## config.mk

```make
export PLATFORM = asap7
export DESIGN_NAME = osc_cmd_decoder
export DESIGN_NICKNAME = d
export VERILOG_FILES = /design/src/rtl/osc_cmd_decoder.sv
export SDC_FILE = /design/constraint.sdc
export NUM_CORES = 1
export LEC_CHECK = 0
export ABC_AREA = 1
export BUFFER_PORTS_ARGS = -buffer_cell BUFx2_ASAP7_75t_R
export CAP_MARGIN = 20
export CORE_MARGIN = 1
export CORE_UTILIZATION = 59
export CORNER = WC
export DETAILED_ROUTE_END_ITERATION = 16
export GPL_TIMING_DRIVEN = 1
export MAX_ROUTING_LAYER = M5
export PLACE_DENSITY_LB_ADDON = 0.05
export SYNTH_ARGS = -nofsm -noshare
export SYNTH_HDL_FRONTEND = slang
export SYNTH_SLANG_ARGS = --single-unit
```

## constraint.sdc

```tcl
# times in ps, capacitances in fF
create_clock -name i_clk -period 540 [get_ports i_clk]
set_input_delay 54 -clock i_clk [delete_from_list [all_inputs] [get_ports i_clk]]
set_output_delay 54 -clock i_clk [all_outputs]
set_load 3 [all_outputs]
```

## src/rtl/osc_cmd_decoder.sv

```systemverilog
// rtl/osc_cmd_decoder.sv - byte-stream command decoder loading per-oscillator wave/freq/phase/amp words
module osc_cmd_decoder #(
  parameter int NUM_OSC        = 2,
  parameter int WAVE_W         = 8,
  parameter int FREQ_W         = 24,
  parameter int PHASE_W        = 16,
  parameter int AMP_W          = 16,
  parameter int TIMEOUT_CYCLES = 1000000
) (
  input  logic                         i_clk,
  input  logic                         i_rst_n,
  input  logic [7:0]                   i_data,
  input  logic                         i_data_valid,
  output logic                         o_ready,
  output logic [NUM_OSC*WAVE_W-1:0]    o_wave,
  output logic [NUM_OSC*FREQ_W-1:0]    o_freq,
  output logic [NUM_OSC*PHASE_W-1:0]   o_phase,
  output logic [NUM_OSC*AMP_W-1:0]     o_amp,
  output logic [NUM_OSC-1:0]           o_upd,
  output logic                         o_err,
  output logic [1:0]                   o_err_code
);

  // Payload byte counts per field (ceil(W/8))
  localparam int WAVE_B  = (WAVE_W  + 7) / 8;
  localparam int FREQ_B  = (FREQ_W  + 7) / 8;
  localparam int PHASE_B = (PHASE_W + 7) / 8;
  localparam int AMP_B   = (AMP_W   + 7) / 8;
  localparam int MAX_WF  = (WAVE_B  > FREQ_B) ? WAVE_B  : FREQ_B;
  localparam int MAX_PA  = (PHASE_B > AMP_B)  ? PHASE_B : AMP_B;
  localparam int MAX_B   = (MAX_WF  > MAX_PA) ? MAX_WF  : MAX_PA;
  localparam int BUF_W   = 8 * MAX_B;

  // Idle counter only needs to hold TIMEOUT_CYCLES-1; the expiring cycle is detected, not stored
  localparam int TO_W = (TIMEOUT_CYCLES > 1) ? $clog2(TIMEOUT_CYCLES) : 1;
  localparam logic [TO_W-1:0] TO_LAST = TO_W'((TIMEOUT_CYCLES > 0) ? TIMEOUT_CYCLES - 1 : 0);

  localparam logic [4:0] NUM_OSC_L = 5'(NUM_OSC);
  localparam logic [3:0] IDX_BCAST = 4'hF;

  localparam logic [3:0] F_WAVE  = 4'd1;
  localparam logic [3:0] F_FREQ  = 4'd2;
  localparam logic [3:0] F_PHASE = 4'd3;
  localparam logic [3:0] F_AMP   = 4'd4;

  typedef enum logic [1:0] {
    S_IDLE    = 2'd0,
    S_PAYLOAD = 2'd1,
    S_COMMIT  = 2'd2
  } state_t;

  state_t            state;
  logic [3:0]        tgt;
  logic [3:0]        fld;
  logic [3:0]        bcnt;
  logic [BUF_W-1:0]  pbuf;
  logic [TO_W-1:0]   tcnt;

  logic              accept;
  logic [3:0]        cmd_idx;
  logic [3:0]        cmd_fld;
  logic              idx_ok;
  logic              fld_ok;
  logic [3:0]        fld_bytes;

  assign accept  = i_data_valid && o_ready;
  assign cmd_idx = i_data[7:4];
  assign cmd_fld = i_data[3:0];
  assign idx_ok  = (cmd_idx == IDX_BCAST) || ({1'b0, cmd_idx} < NUM_OSC_L);
  assign fld_ok  = (cmd_fld >= F_WAVE) && (cmd_fld <= F_AMP);

  // Number of payload bytes that follow a command for the requested field
  always_comb begin
    fld_bytes = 4'd0;
    case (cmd_fld)
      F_WAVE:  fld_bytes = 4'(WAVE_B);
      F_FREQ:  fld_bytes = 4'(FREQ_B);
      F_PHASE: fld_bytes = 4'(PHASE_B);
      F_AMP:   fld_bytes = 4'(AMP_B);
      default: fld_bytes = 4'd0;
    endcase
  end

  // Decoder FSM: parse command, collect payload with timeout, then commit atomically
  always_ff @(posedge i_clk or negedge i_rst_n) begin
    if (!i_rst_n) begin
      state      <= S_IDLE;
      o_ready    <= 1'b1;
      o_wave     <= '0;
      o_freq     <= '0;
      o_phase    <= '0;
      o_amp      <= '0;
      o_upd      <= '0;
      o_err      <= 1'b0;
      o_err_code <= 2'd0;
      tgt        <= 4'd0;
      fld        <= 4'd0;
      bcnt       <= 4'd0;
      pbuf       <= '0;
      tcnt       <= '0;
    end else begin
      o_upd <= '0;
      o_err <= 1'b0;
      case (state)
        S_IDLE: begin
          // 0x00 is a NOP: consumed without action
          if (accept && (i_data != 8'h00)) begin
            if (!idx_ok) begin
              o_err      <= 1'b1;
              o_err_code <= 2'd1;
            end else if (!fld_ok) begin
              o_err      <= 1'b1;
              o_err_code <= 2'd2;
            end else begin
              state <= S_PAYLOAD;
              tgt   <= cmd_idx;
              fld   <= cmd_fld;
              bcnt  <= fld_bytes;
              pbuf  <= '0;
              tcnt  <= '0;
            end
          end
        end

        S_PAYLOAD: begin
          // An accepted byte always wins over an expiring timeout
          if (accept) begin
            pbuf <= (pbuf << 8) | BUF_W'(i_data);
            tcnt <= '0;
            if (bcnt == 4'd1) begin
              state   <= S_COMMIT;
              o_ready <= 1'b0;
            end else begin
              bcnt <= bcnt - 4'd1;
            end
          end else if (TIMEOUT_CYCLES != 0) begin
            if (tcnt == TO_LAST) begin
              o_err      <= 1'b1;
              o_err_code <= 2'd3;
              state      <= S_IDLE;
              pbuf       <= '0;
              tcnt       <= '0;
            end else begin
              tcnt <= tcnt + TO_W'(1);
            end
          end
        end

        S_COMMIT: begin
          // Whole field is written in one edge so no partial value is ever visible
          for (int k = 0; k < NUM_OSC; k++) begin
            if ((tgt == IDX_BCAST) || (tgt == 4'(k))) begin
              o_upd[k] <= 1'b1;
              case (fld)
                F_WAVE:  o_wave[k*WAVE_W +: WAVE_W]    <= pbuf[WAVE_W-1:0];
                F_FREQ:  o_freq[k*FREQ_W +: FREQ_W]    <= pbuf[FREQ_W-1:0];
                F_PHASE: o_phase[k*PHASE_W +: PHASE_W] <= pbuf[PHASE_W-1:0];
                F_AMP:   o_amp[k*AMP_W +: AMP_W]       <= pbuf[AMP_W-1:0];
                default: ;
              endcase
            end
          end
          state   <= S_IDLE;
          o_ready <= 1'b1;
        end

        default: begin
          state   <= S_IDLE;
          o_ready <= 1'b1;
        end
      endcase
    end
  end

endmodule
```

# [Word-level counts from Yosys, hierarchy flattened]
# Index checks and enable logic that the tools add are counted.
# W data, S select, Z words.
[op_classes] n_addsub=2 n_lt_le_gt_ge=3 n_eq_ne=26 mux=44 bitwise_logic=2 n_reduce_logical=26
[op_table] operator="$mux W24" n=5
[op_table] operator="$mux W20" n=5
[op_table] operator="$pmux W24 S2" n=1
[op_table] operator="$pmux W20 S2" n=1
[op_table] operator="$reduce_and A3 Y1" n=9
[op_table] operator="$mux W2" n=12
[op_table] operator="$or A24 B8 Y24" n=1
[op_table] operator="$add A20 B1 Y20 const B" n=1
[op_table] operator="$eq A20 B20 Y1 const B" n=1
[op_table] operator="$mux W4" n=5
[op_table] operator="$eq A4 B1 Y1 const B" n=4
[op_table] operator="$eq A4 B2 Y1 const B" n=4
[op_table] operator="$ne A2 B2 Y1 const B" n=8
[op_table] operator="$reduce_and A5 Y1" n=3
[op_table] operator="$mux W1" n=9
[op_table] operator="$ne A3 B3 Y1 const B" n=3
[op_table] operator="$eq A4 B3 Y1 const B" n=2
[op_table] operator="$eq A4 B4 Y1 const B" n=2
[op_table] operator="$pmux W2 S2" n=2
[op_table] operator="$pmux W4 S2" n=1
[op_table] operator="$reduce_and A4 Y1" n=2
[op_table] operator="$reduce_bool A8 Y1" n=1
[op_table] operator="$pmux W2 S3" n=1
[op_table] operator="$reduce_and A6 Y1" n=1
[op_table] operator="14 further kinds" n=19
[totals] reg_bits=192 inputBits=11 out_inout_bits=134 word_cells=121

# [Depth between registers and ports, before layout]
# Gate-level depths: netlist of run 1.
[logic_depth] ltp_word=7 depth_mapped=11

# [Worst setup path after synthesis of run 1]
# Ideal clock, no wire load.
[synth_timing] path_kind="flip-flop to flip-flop" start="register tcnt[13]" end="register pbuf[16]" setup_time_ps=39.4 t_arrival_ps=395.4 required_ps=500.6 path_slack_ps=105.1 stages_incl_launch_ff=11 n_path_buf=1 synth_period_minus_slack_ps=434.9 cell_sequence="DFFASRHQNx1 > AND2x2 > AND2x2 > NAND2x1 > NOR2x1 > NAND2x1 > NAND2x1 > INVx3 > NOR2x2 > BUFx12f > OAI21x1"
[synth_between] elab_chain_len=3
[synth_lines] item="start: declaration" line_no="57" source="logic [TO_W-1:0] tcnt;"
[synth_lines] item="start signal: assignment" line_no="144" source="tcnt <= tcnt + TO_W'(1);"
[synth_lines] item="$eq A20 B20 Y1" line_no="137" source="if (tcnt == TO_LAST) begin"
[synth_lines] item="$ne A3 B3 Y1 (no line)"
[synth_lines] item="$reduce_and A5 Y1 (no line)"
[synth_lines] item="end signal: assignment" line_no="128" source="pbuf <= (pbuf << 8) | BUF_W'(i_data);"
[synth_lines] item="end: declaration" line_no="56" source="logic [BUF_W-1:0] pbuf;"
# Every way passes these cells.
# A chain may end at the register's enable or synchronous reset.

# [Final worst setup path of run 1]
[layout_timing] start="register state[1]" end="register pbuf[9]"
[layout_between] elab_chain_len=3 elab_cells_between_ends=9 cone_classes="eq/ne (5); mux (1); reduce/logical (3)"
[layout_lines] item="start: declaration" line_no="52" source="state_t state;"
[layout_lines] item="start signal: assignment" line_no="87" source="state <= S_IDLE;"
[layout_lines] item="start signal: assignment" line_no="115" source="state <= S_PAYLOAD;"
[layout_lines] item="start signal: assignment" line_no="131" source="state <= S_COMMIT;"
[layout_lines] item="$eq A2 B1 Y1 / $logic_not A2 Y1 (equally long branches)" line_no="104" source="case (state)"
[layout_lines] item="$ne A3 B3 Y1 (no line), or another cell as far along"
[layout_lines] item="$reduce_and A5 Y1 (no line)"
# Parallel ways exist; a longest one is shown, timed or not.

==> results of run 1 <==
-- report_power, final --
| part | leakage, µW | switching, µW | total (µW) | internal, µW |
|---|---|---|---|---|
| logic | 1.37 | 150 | 226 | 75.4 |
| registers | 0.356 | 83.6 | 345 | 262 |
| clock network | 0.104 | 137 | 261 | 124 |
-- what timing repair did --
action | 4_1_cts | 5_1_grt
hold buffers | 21 | 0
hold endpoints to repair | 92 | 0
endpoints found under the setup margin | 0 | 1
-- worst register-to-register path, stage delays in order (launching register included) --
cell and delay, ps:
DFFASRHQNx1 128, AND2x2 66, OAI21x1 43, NAND2x2 70
NOR2x2 109, OAI21x1 45
-- final timing paths --
kind | from | endpoint
worst min-delay path | i_data_valid | o_ready
min in group asynchronous | i_rst_n | o_ready
max in group asynchronous | i_rst_n | pbuf[3]
worst min register to register | pbuf[23] | o_freq[23]
worst max register to register | state[1] | pbuf[9]
worst max-delay path | state[1] | pbuf[9]
-- cell families after synthesis --
kind of cell              synth area share [%]
and+or+nand+nor                           10.5
DFF                                       50.7
xor gates and xnor gates                  1.79
buffers and inverters                     9.98
other                                   0.0305
AOI/OAI and AO/OA                         27.1
-- sequential cells by signal (all words and copies together), names as in the netlist, 16 cells and up --
signal and count:
o_phase 32, o_wave 16, pbuf 24, o_amp 32, tcnt 20, o_freq 48
-- per-layer routing --
layer  global-route usage [%]  wire length (µm)  vias to the layer above
M7                          -                 0                        -
M1                          -                 -                     3446
M6                          -                 0                        0
M4                       2.38               270                       90
M3                       21.9              1400                      621
M2                       28.2              1060                     5314
M5                       2.88                90                        0
-- cells in the final DEF, fill, tap and decap left out, types with 10 or more instances in the layout --
cell type and count:
NAND3x1 10, BUFx2 182, AND2x2 13, XOR2x2 11, TIEHIx1 192, OAI21x1 299
NOR2x1 26, AO21x1 10, NAND2x1 43, INVx1 160, OR4x1 19, BUFx10 17
OAI22x1 14, DFFASRHQNx1 192
-- through the flow --
step | cell area (µm²) | utilization [%]
finish | 169 | 70.6
global route | 169 | 70.6
CTS | 169 | 70.6
detailed placement | 161 | 67.4
global placement | 161 | 67.4
floorplan | 152 | -
-- cell type report --
type	count	area, µm²	area share (%)
flip-flops and latches	192	72.8	43.1
inverters	164	7.38	4.37
repair buffers	193	14.6	8.63
multi-input cells	499	56.5	33.4
clock buffers	18	3.57	2.11
clock inverters	14	2.43	1.44
well taps	114	3.32	1.97
tie cells	192	8.40	4.97
==> metrics.txt, run 1 <==
VDD IR-drop max=0.00283 V; # rows=57; DRT Pass-1 Iters=4; Die W=17.6 µm; CP most frequent cell=OAI21x1; Slew headroom=25.7%; Setup WS post-layout=38.6 ps; Filler Cell Count=1284; CTS max path bufs=2; Final period util=92.9%; CORE AREA=239 µm²; GRT Total Usage=14.6%; PD cells=4930 mW/mm²; worst-margin pin slew=238 ps; Worst EP required=624 ps; r2r setup slk=39 ps; worst hold stages=4; Setup crit end kind=register; Yosys top cell by area=DFFASRHQNx1; critical path launch point type=register; Crit path max-delay family=simple AND/OR/NAND/NOR gates; DIE AREA=310 µm²; fraction of layout cells with a size suffix above 1=22.6%; post-layout minimum cycle time=501 ps; Inst Count DP=1333; Setup Viol. Count Final=0; Mapped Cells=934; post-synth top area share=50.7%; IO Pins=145; Vias per Instance=6.83; DRC viols=0; syn avg cell area=0.154 µm²; RSZ-0062 raised after global routing=no; Synth cell types=32; sequential element share of the synthesized area=50.7%; Synth area leaders=DFFASRHQNx1 (51%), OAI21x1 (24%), INVx1 (4.9%), BUFx2 (2.8%), NAND2x1 (2.6%); CTS buffer count=17; # clock sinks=192; CP Class=reg -> reg; CTS Root Cell=BUFx4; WL final=2820 µm; critical path depth=5; Register-to-Register Path Depth=5; Final Hold Slack=5.20 ps; Initial DRC Count=221; crit-path cells=AND2x2, OAI21x1, NAND2x2, NOR2x2, OAI21x1; Setup Buffers After CTS=0; CTS tree=done; IO buf count=144; Net count, final=1270; vias in the first global route=8314; Initial Util=60.0%; Mapped Area=144 µm²; pre-CTS setup slack=19.3 ps; DR WL/cell=2.03 µm; Async SR Flop Fraction=100%; Worst-Skew Late Latency=129 ps; CP peak stage delay=128 ps; grt ovf=0; CP max FO=24; run status=completed; Final Max Tran Viols=0; HPWL after detailed placement=1970 µm; Synth Register Bits=192; Layout area overhead=17.6%; fin cells=1386; Worst-path clk slew=28 ps; setup_tns=0 ps; Buffers & Inverters on Critical Path=0; maxcap violations=0; Final ANT Viol Nets=0; top_reg_cell synth=DFFASRHQNx1; power consumption=833 µW; via count=9471; Die Ht=17.6 µm; H-tree depth=4; Worst EP arrival=585 ps; number of synthesis warnings=1; synth cell count leaders=OAI21x1 (299), DFFASRHQNx1 (192), INVx1 (160), BUFx2 (55), NAND2x1 (43); global-route wire length before repair=4410 µm; Pleak=1.83 µW; fmax=1.99 GHz; Fin. Hold Viols=0; antenna diode count=0; worst min path class=in -> reg; GP Congestion=0.593; Max Clock Skew=11.8 ps; Slowest-stage cell, CP=DFFASRHQNx1; largest net degree at the start of global routing=76; count leader, synth=OAI21x1
Power figures use the tool's default switching activity.
==> inputs of run 2 (changes only) <==
--- a/config.mk
+++ b/config.mk
@@ -8,6 +8,7 @@
 export ABC_AREA = 1
 export BUFFER_PORTS_ARGS = -buffer_cell BUFx2_ASAP7_75t_R
 export CAP_MARGIN = 20
+export CORE_ASPECT_RATIO = 0.5
 export CORE_MARGIN = 1
 export CORE_UTILIZATION = 59
 export CORNER = WC
@@ -15,6 +16,7 @@
 export GPL_TIMING_DRIVEN = 1
 export MAX_ROUTING_LAYER = M5
 export PLACE_DENSITY_LB_ADDON = 0.05
+export REMOVE_ABC_BUFFERS = 1
 export SYNTH_ARGS = -nofsm -noshare
 export SYNTH_HDL_FRONTEND = slang
 export SYNTH_SLANG_ARGS = --single-unit
==> run 2 against run 1 <==
Compared with the run above:
- largest power group is now clock
- combinational power up 3%
- clock-buffer cell count up 8
- cell area down 0.19%
- largest cell class unchanged
==> metrics.txt, run 2 (synthesis gave the netlist of run 1 again) <==
run status=completed; Worst EP required=637 ps; max reg flops=48; Register-to-Register Path Depth=6; Largest Register=o_freq; RSZ-0062 raised after global routing=no; Filler Cell Count=1229; grt ovf=0; PD cells=5410 mW/mm²; HP Start=i_data[3]; hold_buf cts=12; CP most frequent cell=NAND2x1; Slowest-stage cell, CP=DFFASRHQNx1; worst hold stages=4; critical path launch point type=register; via count=9549; CP peak stage delay=143 ps; critical path launch point=state[1]; H-tree depth=4; Final Cell Area=169 µm²; Setup Buffers After CTS=0; Gates resized, CTS repair=0; power consumption=913 µW; # rows=40; Fin. Hold Viols=0; Worst-path clk slew=20 ps; Initial Util=60.4%; Reg power frac=36.8%; global-route wire length before repair=4620 µm; CP Class=reg -> reg; post-layout minimum cycle time=515 ps; Final ANT Viol Nets=0; HPWL after detailed placement=2100 µm; worst-margin pin slew=231 ps; CTS max path bufs=2; CTS buffer count=17; r2r endpoint=pbuf[11]; IO buf count=144; Layout area overhead=17.4%; GRT Total Usage=15.2%; CORE AREA=238 µm²; DRC viols=0; power share of the combinational group=25.5%; vias in the first global route=8761; Pleak=1.87 µW; Slew headroom=27.9%; M3 wire len=1440 µm; Buffers & Inverters on Critical Path=1; CP max FO=24; Switching Share=39.4%; WL final=2920 µm; Setup Viol. Count Final=0; Crit path max-delay family=simple AND/OR/NAND/NOR gates; VDD IR-drop max=0.00336 V; Net count, final=1263; GP Congestion=0.611; Setup crit end kind=register; Vias per Instance=7.10; crit-path cells=NAND2x1, NOR2x1, NAND2x1, INVx3, NOR2x2, OAI21x1; DIE AREA=314 µm²; antenna diode count=0; commonest non-fill, non-tap cell in the layout=OAI21x1; DP Area=160 µm²; Die Ht=13.0 µm; reg-to-reg critical path startpoint=state[1]; CTS tree=done; hold worst-path end=pbuf[3]; Max Clock Skew=11.4 ps; # clock sinks=192; most frequent cells in the layout=OAI21x1 (299), DFFASRHQNx1 (192), TIEHIx1 (192); Die W=24.1 µm; worst min path class=in -> reg; maxcap violations=0; IO Pins=145; fmax=1.94 GHz; top sig layer=M5; fraction of layout cells with a size suffix above 1=22.1%; Internal Power=552 µW; DRT Pass-1 Iters=4; WL M2=1060 µm; DR WL/cell=2.17 µm; Final period util=95.3%; Worst EP arrival=612 ps; M4 Wirelength=303 µm; CTS Root Cell=BUFx8; Final Max Tran Viols=0; largest registers=o_freq: 48 flops, o_amp: 32 flops, o_phase: 32 flops; Initial DRC Count=245; Sw Pwr=359 µW; r2r setup slk=25 ps; Clk pwr share=37.7%; largest net degree at the start of global routing=76; Worst-Skew Late Latency=116 ps
==> run 2: cell count changes in the layout (fill, tap and decap cells not counted), sizes merged <==
cell	delta
INV	-5
CKINVDC	-4
BUF	+1
==> run 2: cell type report <==
cell class	count	area, µm²	share of cell area [%]
flip-flops and latches	192	72.8	43.2
multi-input cells	499	56.5	33.5
repair buffers	186	13.9	8.23
tie cells	192	8.40	4.98
inverters	164	7.38	4.37
clock buffers	26	6.93	4.11
well taps	80	2.33	1.38
clock inverters	5	0.452	0.268
==> run 2: worst max-delay path by stage <==
stage / end / slack [ps] / cells after the start
detailed placement: state[1] / 31 / 5
global route: pbuf[11] / 5 / 6
finish: pbuf[11] / 25 / 6
floorplan: o_freq[0] / -310 / 4
CTS: pbuf[11] / 27 / 6
global placement: state[1] / 40 / 5
==> run 2: routing by layer <==
layer	GRT usage [%]	vias up
M4	2.78	133
M6	-	0
M3	23.7	628
M2	27.2	5357
M7	-	-
M1	-	3431
M5	3.61	0
==> run 2: through the flow <==
stage	setup WS, ps	instances	hold WS [ps]	util [%]	TNS (ps)
floorplan	-310	1047	11.2	-	-41958
global placement	39.5	1301	88.2	67.4	0
detailed placement	31.5	1301	89.4	67.4	0
CTS	27.0	1344	3.88	70.9	0
global route	4.77	1344	5.27	70.9	0
finish	25.2	1344	6.72	70.9	0
==> run 2: power groups by stage <==
| stage | clock network [µW] | logic [µW] | registers, µW |
|---|---|---|---|
| 2_1_floorplan | 0 | 169 | 336 |
| 3_3_place_gp | 0 | 227 | 338 |
| 3_5_place_dp | 0 | 230 | 339 |
| 4_1_cts | 346 | 232 | 335 |
| 5_1_grt | 357 | 245 | 339 |
| 6_report | 345 | 232 | 336 |
==> run 2: worst reg2reg max path, delay by kind of cell, from the launching register on <==
family / cells / stage delay [ps]
DFF: 1 / 143
AOI/OAI and AO/OA: 1 / 48
buffers and inverters: 1 / 28
and+or+nand+nor: 4 / 277
==> inputs of run 3 (changes only) <==
--- a/config.mk
+++ b/config.mk
@@ -8,9 +8,11 @@
 export ABC_AREA = 1
 export BUFFER_PORTS_ARGS = -buffer_cell BUFx2_ASAP7_75t_R
 export CAP_MARGIN = 20
+export CELL_PAD_IN_SITES_DETAIL_PLACEMENT = 1
+export CELL_PAD_IN_SITES_GLOBAL_PLACEMENT = 2
 export CORE_ASPECT_RATIO = 0.5
 export CORE_MARGIN = 1
-export CORE_UTILIZATION = 59
+export CORE_UTILIZATION = 40
 export CORNER = WC
 export DETAILED_ROUTE_END_ITERATION = 16
 export GPL_TIMING_DRIVEN = 1
==> run 3 against run 2 <==
Compared with the run above:
- critical endpoint is now pbuf[15]
- critical path depth is 3 higher
- total power is 0.36% higher
- sequential power is 4% lower
==> metrics.txt, run 3 (synthesis gave the netlist of run 1 again) <==
global-route wire length before repair=5210 µm; grt ovf=0; Setup Viol. Count Final=0; Net count, final=1272; worst-margin pin slew=226 ps; worst min path class=in -> reg; Layout area overhead=19.5%; fraction of layout cells with a size suffix above 1=22.7%; Pleak=1.90 µW; # clock sinks=192; GRT Total Usage=12.1%; Worst EP required=615 ps; CP Class=reg -> reg; fin util=48.6%; critical path launch point type=register; CTS tree=done; fmax=2.04 GHz; PD cells=5330 mW/mm²; max reg flops=48; Max Clock Skew=12.7 ps; Final Cell Area=172 µm²; CP max FO=11; Final Max Tran Viols=0; Initial Util=40.6%; post-layout minimum cycle time=490 ps; run status=completed; vias in the first global route=9284; # rows=49; HPWL after detailed placement=2380 µm; DP Area=163 µm²; IO buf count=144; Die W=28.8 µm; WL final=3350 µm; Final ANT Viol Nets=0; largest net degree at the start of global routing=53; maxcap violations=0; Fin. Hold Viols=0; H-tree depth=4; commonest non-fill, non-tap cell in the layout=OAI21x1; CTS max path bufs=2; Vias per Instance=6.97; Setup crit end kind=register; DRT Pass-1 Iters=3; DR WL/cell=2.40 µm; most frequent cells in the layout=OAI21x1 (299), DFFASRHQNx1 (192), TIEHIx1 (192); Setup Buffers After CTS=0; setup_tns=0 ps; largest registers=o_freq: 48 flops, o_amp: 32 flops, o_phase: 32 flops; CORE AREA=354 µm²; Initial DRC Count=126; VDD IR-drop max=0.00253 V; RSZ-0062 raised after global routing=no; CTS buffer count=17; DIE AREA=444 µm²; IO Pins=145; DRC viols=0; Largest Register=o_freq; Final period util=90.7%; Worst EP arrival=564 ps; CTS Root Cell=BUFx8; Slew headroom=29.3%; Die Ht=15.4 µm; antenna diode count=0; GP Congestion=0.579; via count=9743; Worst-path clk slew=22 ps; Worst-Skew Late Latency=119 ps
## run 3: cell types whose count changed in the layout (fill, tap and decap cells not counted)
cell | before | now
BUFx10 | 5 | 1
BUFx2 | 179 | 176
BUFx3 | 4 | 8
BUFx5 | 2 | 3
BUFx6f | 1 | 6
BUFx8 | 5 | 4
CKINVDCx5p33 | 0 | 2
CKINVDCx6p67 | 0 | 2
INVx3 | 3 | 1
INVx5 | 1 | 4
INVx6 | 1 | 4
## run 3: layer usage
| metal | global-route usage, % | vias to the layer above | routed length (µm) |
|---|---|---|---|
| M1 | - | 3450 | - |
| M2 | 21.7 | 5738 | 1360 |
| M3 | 18.8 | 423 | 1670 |
| M4 | 2.30 | 132 | 186 |
| M5 | 2.81 | 0 | 134 |
| M6 | - | 0 | 0 |
| M7 | - | - | 0 |
## run 3: area by class of cell
| class | instances | area (µm²) |
|---|---|---|
| flip-flops and latches | 192 | 72.8 |
| inverters | 164 | 7.38 |
| clock inverters | 13 | 2.30 |
| tie cells | 192 | 8.40 |
| well taps | 123 | 3.59 |
| multi-input cells | 499 | 56.5 |
| repair buffers | 195 | 15.1 |
| clock buffers | 19 | 5.69 |
| fillers | 2316 | 182 |
## run 3: power by group
group | internal (µW) | total, µW | switching (µW)
logic | 77.4 | 252 | 173
registers | 262 | 324 | 61.2
clock network | 191 | 341 | 150
## run 3: critical path: stages, from the launching register on
cell and delay, ps:
DFFASRHQNx1 120, NOR2x2 41, NAND2x2 43, NOR2x2 37, NAND2x1 29, NAND2x1 25, INVx3 27, NOR2x2 44
BUFx6f 52, OAI21x1 21
## run 3: path summary, 6_finish.rpt
| path | cells past startpoint | start | slack [ps] | to |
|---|---|---|---|---|
| setup / recovery | 9 | tcnt[0] | 50 | pbuf[15] |
| hold reg to reg | 1 | tcnt[9] | 88 | tcnt[9] |
| hold / removal | 4 | i_data[7] | 6 | pbuf[7] |
| setup reg to reg | 9 | tcnt[0] | 50 | pbuf[15] |
| max in group asynchronous | 5 | i_rst_n | 353 | o_wave[15] |
| min in group asynchronous | 4 | i_rst_n | 16 | o_phase[13] |
## run 3: metrics by stage
| stage | total power, µW | worst slack (ps) | hold WS [ps] | std cells |
|---|---|---|---|---|
| 2_1_floorplan | 505 | -310 | 11.2 | 1047 |
| 3_3_place_gp | 577 | 25.2 | 87.3 | 1351 |
| 3_5_place_dp | 580 | 15.6 | 87.1 | 1351 |
| 4_1_cts | 922 | 16.4 | 2.67 | 1396 |
| 5_1_grt | 950 | 25.7 | 2.89 | 1397 |
| 6_report | 916 | 50.1 | 6.41 | 1397 |
## run 3: timing repair
| item | CTS | global route |
|---|---|---|
| hold endpoints to repair | 94 | 1 |
| endpoints found under the setup margin | 0 | 1 |
| hold buffers | 13 | 1 |
